## src/rtl/alu_sched.sv

```systemverilog
// alu_sched: round-robin scheduler for two requesters sharing one combinational ALU.
// It accepts one request at a time, drives registered operands into the ALU,
// waits ALU_LAT cycles, captures the result, and returns it tagged with the
// requester id.
module alu_sched #(
  parameter int A_W     = 4,
  parameter int SEL_W   = 3,
  parameter int ALU_LAT = 1
) (
  input  logic               clk,
  input  logic               rst_n,
  input  logic [1:0]         req_valid,
  output logic [1:0]         req_ready,
  input  logic [SEL_W-1:0]   req_sel0,
  input  logic [A_W-1:0]     req_a0,
  input  logic [A_W-1:0]     req_b0,
  input  logic [SEL_W-1:0]   req_sel1,
  input  logic [A_W-1:0]     req_a1,
  input  logic [A_W-1:0]     req_b1,
  output logic [SEL_W-1:0]   alu_sel,
  output logic [A_W-1:0]     alu_a,
  output logic [A_W-1:0]     alu_b,
  input  logic [2*A_W-1:0]   alu_y,
  output logic               rsp_valid,
  input  logic               rsp_ready,
  output logic [2*A_W-1:0]   rsp_y,
  output logic               rsp_id,
  output logic               busy
);

  localparam int CNT_W = (ALU_LAT > 1) ? $clog2(ALU_LAT) : 1;
  localparam logic [CNT_W-1:0] CNT_INIT = CNT_W'(ALU_LAT - 1);

  typedef enum logic [1:0] {
    IDLE = 2'd0,
    EXEC = 2'd1,
    RESP = 2'd2
  } state_t;

  state_t             r_state;
  state_t             w_stateNext;
  logic               r_lastGrant;
  logic [CNT_W-1:0]   r_cnt;
  logic [SEL_W-1:0]   r_aluSel;
  logic [A_W-1:0]     r_aluA;
  logic [A_W-1:0]     r_aluB;
  logic [2*A_W-1:0]   r_rspY;
  logic               r_rspId;
  logic               r_rspValid;

  logic               w_anyValid;
  logic               w_grant;
  logic               w_accept;
  logic               w_capture;
  logic               w_rspDone;

  // Under contention the requester that did not win last time gets the slot.
  assign w_anyValid = |req_valid;
  assign w_grant    = (req_valid == 2'b11) ? ~r_lastGrant : req_valid[1];

  assign alu_sel   = r_aluSel;
  assign alu_a     = r_aluA;
  assign alu_b     = r_aluB;
  assign rsp_valid = r_rspValid;
  assign rsp_y     = r_rspY;
  assign rsp_id    = r_rspId;

  // State register; reset drops any operation in flight.
  always_ff @(posedge clk or negedge rst_n) begin
    if (!rst_n) begin
      r_state <= IDLE;
    end else begin
      r_state <= w_stateNext;
    end
  end

  // Next-state and handshake decode; ready is only offered in IDLE and out of reset.
  always_comb begin
    w_stateNext = r_state;
    req_ready   = 2'b00;
    busy        = 1'b0;
    w_accept    = 1'b0;
    w_capture   = 1'b0;
    w_rspDone   = 1'b0;
    case (r_state)
      IDLE: begin
        if (w_anyValid && rst_n) begin
          req_ready   = w_grant ? 2'b10 : 2'b01;
          w_accept    = 1'b1;
          w_stateNext = EXEC;
        end
      end
      EXEC: begin
        busy = 1'b1;
        if (r_cnt == '0) begin
          w_capture   = 1'b1;
          w_stateNext = RESP;
        end
      end
      RESP: begin
        busy = 1'b1;
        if (r_rspValid && rsp_ready) begin
          w_rspDone   = 1'b1;
          w_stateNext = IDLE;
        end
      end
      default: begin
        w_stateNext = IDLE;
      end
    endcase
  end

  // Operand latch on accept; the ALU inputs hold their values until the next accept.
  always_ff @(posedge clk or negedge rst_n) begin
    if (!rst_n) begin
      r_aluSel    <= '0;
      r_aluA      <= '0;
      r_aluB      <= '0;
      r_rspId     <= 1'b0;
      r_lastGrant <= 1'b1;
    end else if (w_accept) begin
      r_rspId     <= w_grant;
      r_lastGrant <= w_grant;
      if (w_grant) begin
        r_aluSel <= req_sel1;
        r_aluA   <= req_a1;
        r_aluB   <= req_b1;
      end else begin
        r_aluSel <= req_sel0;
        r_aluA   <= req_a0;
        r_aluB   <= req_b0;
      end
    end
  end

  // Settle counter: loaded on accept, counts down while the ALU output settles.
  always_ff @(posedge clk or negedge rst_n) begin
    if (!rst_n) begin
      r_cnt <= '0;
    end else if (w_accept) begin
      r_cnt <= CNT_INIT;
    end else if ((r_state == EXEC) && (r_cnt != '0)) begin
      r_cnt <= r_cnt - CNT_W'(1);
    end
  end

  // Response register: captures the ALU result and holds it until the consumer takes it.
  always_ff @(posedge clk or negedge rst_n) begin
    if (!rst_n) begin
      r_rspY     <= '0;
      r_rspValid <= 1'b0;
    end else if (w_capture) begin
      r_rspY     <= alu_y;
      r_rspValid <= 1'b1;
    end else if (w_rspDone) begin
      r_rspValid <= 1'b0;
    end
  end

endmodule

```

## config.mk

```make
export PLATFORM = ihp-sg13g2
export DESIGN_NAME = alu_sched
export DESIGN_NICKNAME = d
export VERILOG_FILES = /design/src/rtl/alu_sched.sv
export SDC_FILE = /design/constraint.sdc
export NUM_CORES = 1
export LEC_CHECK = 0
export BUFFER_PORTS_ARGS = -buffer_cell sg13g2_buf_2
export CAP_MARGIN = 10
export CORE_MARGIN = 25
export CORE_UTILIZATION = 45
export CTS_CLUSTER_SIZE = 8
export DETAILED_ROUTE_END_ITERATION = 6
export PLACE_DENSITY_LB_ADDON = 0.05
export SLEW_MARGIN = 0
export SYNTH_ARGS = -nofsm -noshare
export SYNTH_HDL_FRONTEND = slang
export SYNTH_SLANG_ARGS = --single-unit
```

## constraint.sdc

```tcl
create_clock -name clk -period 2.4 [get_ports clk]
set_input_delay 0.24 -clock clk [delete_from_list [all_inputs] [get_ports clk]]
set_output_delay 0.24 -clock clk [all_outputs]
set_load 0.005 [all_outputs]
```

==> results of run 1 <==
## Yosys cell counts
library cell / instances
nor2_1: 1
buf_1: 4
nand3b_1: 11
nand2b_1: 1
nor4_1: 1
inv_1: 15
dfrbpq_1: 25
nor3_1: 1
buf_4: 1
a21o_1: 1
nand2_1: 1
nand2b_2: 1
o21ai_1: 16
nor2_2: 2
and3_1: 1
a22oi_1: 11
a21oi_1: 5
xor2_1: 1
mux2_1: 8
## state kept, by name, indices dropped and copies added (netlist names)
name / cells
alu_b: 4
rsp_y: 8
rsp_valid: 1
alu_sel: 3
rsp_id: 1
alu_a: 4
r_lastGrant: 1
r_cnt: 1
r_state: 2
## cells by family (layout without fill, tap and decap cells)
logic type             after synthesis  count (layout)
AO/OA/AOI/OAI                       33              33
XOR/XNOR                             1               1
buffers and inverters               20              90
flip-flops                          25              25
multiplexers                         8               8
AND/OR/NAND/NOR                     20              20
## critical path, delay by kind of cell, from the launching register on
| family | cells | cell delay (ps) |
|---|---|---|
| and+or+nand+nor | 2 | 350 |
| DFF | 1 | 240 |
| buffers and inverters | 1 | 140 |
## path summary, 6_finish.rpt
check	slack, ps	start	cells past startpoint	end
worst max-delay path	1230	r_state[0]	3	req_ready[0]
worst min-delay path	220	alu_y[0]	2	rsp_y[0]
worst max register to register	1250	r_state[0]	5	alu_b[3]
worst min register to register	310	alu_b[1]	2	alu_b[1]
max in group asynchronous	1660	rst_n	3	rsp_y[6]
min in group asynchronous	250	rst_n	1	rsp_id
## cell type report
class / count / area [µm²] / share of cell area, %
clock buffer: 5 / 45.4 / 1.70
multi-input combinational: 62 / 715 / 26.7
clock inverter: 3 / 16.3 / 0.611
timing repair buffer: 67 / 591 / 22.1
sequential: 25 / 1220 / 45.8
inverter: 15 / 81.6 / 3.05
## power by group through the flow
stage / Clock (µW) / Sequential [µW] / Combinational [µW]
2_1_floorplan: 0 / 889 / 189
3_3_place_gp: 0 / 893 / 403
3_5_place_dp: 0 / 898 / 411
4_1_cts: 138 / 888 / 412
5_1_grt: 159 / 903 / 451
6_report: 135 / 887 / 402
## routing by layer
metal / vias to the layer above / share of wire (%) / track usage (%)
Metal4: 0 / 1.6 / 0
Metal3: 16 / 47 / 8.22
Metal2: 465 / 51 / 12.1
Metal1: 530 / - / -
Metal5: - / 0 / 0
## metrics by stage
stage | instance area (µm²) | total power [µW] | utilization (%)
after floorplan | 2060 | 1080 | -
after global placement | 2610 | 1300 | 60.5
after detailed placement | 2610 | 1310 | 60.5
after CTS | 2670 | 1440 | 61.9
after global routing | 2670 | 1510 | 61.9
final | 2670 | 1420 | 61.9
==> results_dict.tcl, run 1 <==
set metrics [dict create \
    run_status "finished clean" \
    overflow 0 \
    globalRouteTotalUtil_pct 4.98 \
    fin_crit_sh_pct 48.9 \
    num_tap_cells 0 \
    metal3WireLength_um 2290 \
    core.rowCount 17 \
    coreArea_mm2 0.00432 \
    ir_worst_vdd_mv 6.69 \
    fin_cells 177 \
    metal4WireLength_um 80 \
    slowest_delay_ps 240 \
    p_comb_share_pct 28.2 \
    die_area_mm2 0.0139 \
    fillers 226 \
    yosys.area_share.simple_pct 11.3 \
    tns_ps 0 \
    dp.cells 169 \
    drt_iter0_markers 82 \
    path_max_fanout 6 \
    htreeDepth 2 \
    drive_gt1_share_pct 37.3 \
    pwr-share-clk_pct 9.5 \
    fin_crit_ps 1170 \
    cell_internal_pwr_uw 1080 \
    path_clk_slew_ps 70 \
    start_kind "flop" \
    synthMuxAreaShare_pct 7.03 \
    finalSetupViolCount 0 \
    crit_path_end_kind "output pin" \
    drv_slew 0 \
    first_pass_iters 4 \
    wl_metal2_um 2500 \
    whs_ps 216 \
    synth_top_area_share_pct 59.3 \
    fp.dieW_um 118 \
    cts_setup_buffers 0 \
    path_class "flop to output pin" \
    pwr-share-seq_pct 62.3 \
    wire_per_inst_um 27.5 \
    clkSinkCount 25 \
    synth_cell_types 19 \
    remaining_drc_errors 0 \
    start_util_pct 47.8 \
    ys_ff_latch 25 \
    clockRootBuffer "buf_2" \
    cp.required_ps 2160 \
    cp.arrival_ps 930 \
    nets 211 \
    yosysSeqAreaShare_pct 59.3 \
    clk_latency_ps 210 \
    port_buffers 58 \
    power.density_mw_per_mm2 532 \
    slowest_stage "dfrbpq_1" \
    power_switching_share_pct 24.2 \
    final_common_cell "buf_2" \
    slew_headroom_pct 89.6 \
    ios 59 \
    drv_fanout 0 \
    worst_slack_ps 1230 \
    clockBufferDepth 2 \
    syn_area_mm2 0.00206 \
    finClkSkew_ps 6.40 \
    die_h_um 118 \
    grt_pass1_wl_um 7280 \
    ant_nets 0 \
    rsz0062_at_grt "no" \
    syn2layout_area_growth_pct 29.5 \
    antenna_cells 0 \
    wirelength_um 4870 \
    synth_compound_area_share_pct 15.6 \
    p_leak_uw 0.118 \
    grt_pass1_vias 1073 \
    worst_pin_slew_ps 262 \
    syn-mean-instance-area_um2 19.3 \
    antenna_found_initial 0 \
    fmaxAchievable_ghz 0.852 \
    vias_per_cell 5.71 \
    ctsHoldBuffers 0 \
    grt_max_degree 9 \
    yosys_warnings 1 \
    holdCritPathClass "primary input to flop" \
    synth.net_count 142 \
    dpl_worst_slack_ps 1190 \
    netSwitchingPower_uw 344 \
    post_cts_resized 0 \
    gp_congestion 0.530 \
    synth_top_area_cell "dfrbpq_1" \
    crit_chain "nand2b_2 > nor4_1 > buf_2" \
    hold_viol_final 0 \
    vias 1011 \
    numCtsBuffers 5 \
    synth-xor-area-share_pct 0.703 \
    tritoncts "done" \
    dp_hpwl_um 4100 \
    synth_comb_area_leader "compound AO/OA/AOI/OAI gates" \
    drv_cap 0 \
    syn_inst 107 \
    netlist_top_cells_area "dfrbpq_1 59%, mux2_1 7.0%, o21ai_1 7.0%" \
    mostFrequentLayoutCells "63 x buf_2, 25 x dfrbpq_1, 18 x inv_1" \
]
No activity file was read; power rests on OpenSTA's default activity.
==> inputs of run 2 (changes only) <==
--- a/config.mk
+++ b/config.mk
@@ -8,7 +8,7 @@
 export BUFFER_PORTS_ARGS = -buffer_cell sg13g2_buf_2
 export CAP_MARGIN = 10
 export CORE_MARGIN = 25
-export CORE_UTILIZATION = 45
+export CORE_UTILIZATION = 42
 export CTS_CLUSTER_SIZE = 8
 export DETAILED_ROUTE_END_ITERATION = 6
 export PLACE_DENSITY_LB_ADDON = 0.05
==> constraint.sdc (replaced) <==
create_clock -name clk -period 0.98 [get_ports clk]
set_input_delay 0.098 -clock clk [delete_from_list [all_inputs] [get_ports clk]]
set_output_delay 0.098 -clock clk [all_outputs]
set_load 0.005 [all_outputs]
==> results_dict.tcl, run 2 (same netlist as run 1, synthesis figures left out) <==
set metrics [dict create \
    drv_cap 0 \
    remaining_drc_errors 0 \
    clk_latency_ps 190 \
    wire_per_inst_um 27.4 \
    cell_internal_pwr_uw 2790 \
    fp.dieW_um 120 \
    drt_iter0_markers 53 \
    fin_crit_ps 909 \
    tritoncts "done" \
    antenna_found_initial 0 \
    ctsHoldBuffers 0 \
    metal3WireLength_um 2430 \
    pwr-share-clk_pct 11.7 \
    p_leak_uw 0.138 \
    clockRootBuffer "buf_4" \
    ios 59 \
    drv_slew 0 \
    vias 990 \
    grt_max_degree 9 \
    clkSinkCount 25 \
    vias_per_cell 5.38 \
    globalRouteTotalUtil_pct 5.00 \
    rsz0062_at_grt "yes" \
    fin_crit_sh_pct 92.8 \
    ir_worst_vdd_mv 4.91 \
    drv_fanout 0 \
    start_util_pct 43.6 \
    power_switching_share_pct 23.3 \
    mostFrequentLayoutCells "61 x buf_2, 24 x dfrbpq_1, 18 x inv_1" \
    largest_reg_flops 8 \
    antenna_cells 0 \
    grt_pass1_vias 1063 \
    netSwitchingPower_uw 850 \
    final_common_cell "buf_2" \
    finalSetupViolCount 0 \
    run_status "finished clean" \
    hold_viol_final 0 \
    dp_hpwl_um 4170 \
    numCtsBuffers 5 \
    cp.arrival_ps 810 \
    htreeDepth 2 \
    wirelength_um 5040 \
    post-route-util_pct 59.1 \
    holdCritPathClass "primary input to flop" \
    nets 218 \
    coreArea_mm2 0.00474 \
    power.density_mw_per_mm2 1300 \
    min_path_cells 2 \
    path_class "flop to output pin" \
    slew_headroom_pct 91.0 \
    cp.required_ps 880 \
    ant_nets 0 \
    rr_worst_depth 4 \
    drive_gt1_share_pct 40.2 \
    first_pass_iters 4 \
    port_buffers 58 \
    grt_pass1_wl_um 7440 \
    clockBufferDepth 2 \
    tns_ps 0 \
    pwr-share-seq_pct 59.7 \
    p_comb_share_pct 28.6 \
    wl_metal2_um 2580 \
    core.rowCount 18 \
    fmaxAchievable_ghz 1.10 \
    num_tap_cells 0 \
    fillers 261 \
    start_kind "flop" \
    path_max_fanout 3 \
    die_area_mm2 0.0144 \
    finClkSkew_ps 2.34 \
    gp_congestion 0.527 \
    crit_path_end_kind "output pin" \
    path_clk_slew_ps 50 \
    worst_pin_slew_ps 225 \
    syn2layout_area_growth_pct 35.5 \
    die_h_um 120 \
    metal4WireLength_um 35 \
    overflow 0 \
]
-- run 2: power by group through the flow --
stage	Sequential (µW)	Clock, µW	Combinational, µW
2_1_floorplan	2180	0	464
4_1_cts	2170	441	1060
3_5_place_dp	2190	0	1050
3_3_place_gp	2180	0	1050
5_1_grt	2220	485	1180
6_report	2170	427	1040
-- run 2: timing repair --
item,4_1_cts,5_1_grt
setup buffers,0,1
setup endpoints to repair,0,11
resized for setup,0,6
-- run 2: worst max-delay path, cell delays in order (launching register included) --
cell and delay [ps]:
dfrbpq_1 210, o21ai_1 90, buf_1 110, nor3_1 100
buf_2 100
-- run 2: metrics by stage --
step | instances | total power (µW) | worst slack [ps] | cell area [µm²] | hold WS (ps)
after floorplan | 107 | 2640 | 134 | 2060 | 195
after global placement | 175 | 3220 | 57.5 | 2680 | 271
after detailed placement | 175 | 3240 | 59.2 | 2680 | 277
after CTS | 183 | 3670 | 5.63 | 2770 | 82.3
after global routing | 184 | 3890 | -7.99 | 2800 | 78.9
final | 184 | 3640 | 71.0 | 2800 | 90.7
-- run 2: layer usage --
layer | GRT usage [%] | vias up | share of wire [%]
Metal5 | 0 | - | 0
Metal4 | 0 | 0 | 0.69
Metal1 | - | 551 | -
Metal3 | 8.53 | 12 | 48
Metal2 | 11.8 | 427 | 51
-- run 2: final cells by class --
class	count	area [µm²]	area share [%]
inverter	15	81.6	2.92
clock inverter	3	16.3	0.584
timing repair buffer	74	671	24.0
sequential	25	1230	43.8
clock buffer	5	72.6	2.59
multi-input combinational	62	729	26.1
-- run 2: path summary, 6_finish.rpt --
check | startpoint | endpoint | slack, ps
max reg2reg | r_state[1] | rsp_y[6] | 90
max | r_lastGrant | req_ready[1] | 70
min | alu_y[4] | rsp_y[4] | 90
min reg2reg | rsp_id | rsp_id | 290
max in group asynchronous | rst_n | rsp_y[1] | 420
min in group asynchronous | rst_n | rsp_id | 270
==> inputs of run 3 (changes only) <==
--- a/config.mk
+++ b/config.mk
@@ -8,11 +8,13 @@
 export BUFFER_PORTS_ARGS = -buffer_cell sg13g2_buf_2
 export CAP_MARGIN = 10
 export CORE_MARGIN = 25
-export CORE_UTILIZATION = 42
+export CORE_UTILIZATION = 45
 export CTS_CLUSTER_SIZE = 8
 export DETAILED_ROUTE_END_ITERATION = 6
 export PLACE_DENSITY_LB_ADDON = 0.05
+export SKIP_LAST_GASP = 1
 export SLEW_MARGIN = 0
 export SYNTH_ARGS = -nofsm -noshare
 export SYNTH_HDL_FRONTEND = slang
 export SYNTH_SLANG_ARGS = --single-unit
+export TNS_END_PERCENT = 1
==> constraint.sdc (replaced) <==
create_clock -name clk -period 0.9 [get_ports clk]
set_input_delay 0.09 -clock clk [delete_from_list [all_inputs] [get_ports clk]]
set_output_delay 0.09 -clock clk [all_outputs]
set_load 0.005 [all_outputs]
==> results_dict.tcl, run 3 (same netlist as run 1, synthesis figures left out) <==
set metrics [dict create \
    holdCritStartpoint "alu_y[2]" \
    mostFrequentLayoutCells "66 x buf_2, 22 x dfrbpq_1, 18 x inv_1" \
    core.rowCount 17 \
    finClkSkew_ps 5.36 \
    cp.required_ps 980 \
    ir_worst_vdd_mv 6.11 \
    port_buffers 58 \
    path_max_fanout 8 \
    path_class "flop to flop" \
    p_leak_uw 0.114 \
    dp_hpwl_um 4220 \
    crit_start "r_state[0]" \
    gp_congestion 0.535 \
    ios 59 \
    antenna_found_initial 0 \
    tritoncts "done" \
    run_status "complete, but fails checks" \
    die_area_mm2 0.0139 \
    path_clk_slew_ps 70 \
    drv_slew 0 \
    ctsHoldBuffers 0 \
    start_kind "flop" \
    numCtsBuffers 5 \
    num_tap_cells 0 \
    violations "negative setup slack" \
    timing.rr.start "r_state[0]" \
    fp.dieW_um 118 \
    largest_reg_flops 8 \
    fmaxAchievable_ghz 1.07 \
    holdCritPathClass "primary input to flop" \
    coreArea_mm2 0.00432 \
    die_h_um 118 \
    grt_pass1_vias 1075 \
    wirelength_um 5140 \
    ant_nets 0 \
    overflow 0 \
    vias_per_cell 5.58 \
    antenna_cells 0 \
    finalPower_uw 3880 \
    cp.arrival_ps 1020 \
    syn2layout_area_growth_pct 34.4 \
    worst_pin_slew_ps 224 \
    rsz0062_at_grt "yes" \
    clockBufferDepth 2 \
    nets 220 \
    final_common_cell "buf_2" \
    start_util_pct 47.8 \
    drt_iter0_markers 71 \
    clockRootBuffer "buf_2" \
    fin_crit_sh_pct 104 \
    remaining_drc_errors 0 \
    first_pass_iters 4 \
    grt_max_degree 9 \
    clk_latency_ps 200 \
    drive_gt1_share_pct 40.3 \
    fin_cells 186 \
    crit_path_end_kind "flop" \
    hold_viol_final 0 \
    vias 1037 \
    worst_slack_ps -37.0 \
    slew_headroom_pct 91.1 \
    wire_per_inst_um 27.6 \
    clkSinkCount 25 \
    fillers 222 \
    finalSetupViolCount 10 \
    grt_pass1_wl_um 7370 \
    globalRouteTotalUtil_pct 4.96 \
    dp.cells 175 \
    fin_crit_ps 937 \
    tns_ps -234 \
    htreeDepth 2 \
    drv_fanout 0 \
    drv_cap 0 \
    power.density_mw_per_mm2 1400 \
    post-route-util_pct 64.3 \
]
==> run 3: cell types whose count changed in the layout (fill, tap and decap cells not counted), sizes merged <==
| cell | change |
|---|---|
| buf | +2 |
==> run 3: layer usage <==
layer | routed length (µm) | GRT usage [%] | vias to the layer above | part of all wire, %
Metal4 | 57 | 0 | 0 | 1.1
Metal5 | 0 | 0 | - | 0
Metal3 | 2340 | 8.12 | 23 | 45
Metal1 | - | - | 550 | -
Metal2 | 2750 | 12.2 | 464 | 53
==> run 3: metrics by stage <==
stage	cell area (µm²)	setup WS, ps	hold WS (ps)
after floorplan	2060	53.5	187
after global routing	2780	-89.7	48.2
final	2780	-37.0	82.3
after CTS	2750	-11.8	71.3
after global placement	2670	61.5	272
after detailed placement	2670	-13.4	276
==> run 3: what timing repair did <==
action,in CTS,in global routing
endpoints found under the setup margin,3,20
gates resized for setup,4,2
pin swaps,0,1
setup buffers,0,3
==> run 3: area by class of cell <==
class / instances / area [µm²] / share of cell area [%]
clock buffer: 5 / 45.4 / 1.63
clock inverter: 3 / 16.3 / 0.588
inverter: 15 / 81.6 / 2.94
multi-input combinational: 62 / 733 / 26.4
sequential: 25 / 1230 / 44.3
timing repair buffer: 76 / 670 / 24.1
==> run 3: path summary, 6_finish.rpt <==
path | cells after the start | slack, ps | end
min in group asynchronous | 1 | 90 | rsp_valid
setup / recovery | 5 | -40 | rsp_y[6]
hold reg to reg | 2 | 300 | rsp_id
hold / removal | 2 | 80 | rsp_y[2]
max in group asynchronous | 2 | 520 | alu_sel[1]
setup reg to reg | 5 | -40 | rsp_y[6]
==> run 3: worst max-delay path: stages (launching register included) <==
cell,delay (ps)
dfrbpq_2,200
buf_1,80
nand2b_1,110
nor2_2,110
buf_4,150
mux2_1,170
==> run 3: power by group <==
part           switching, µW  internal (µW)
Combinational            539            638
Clock                    224            122
Sequential               178           2180
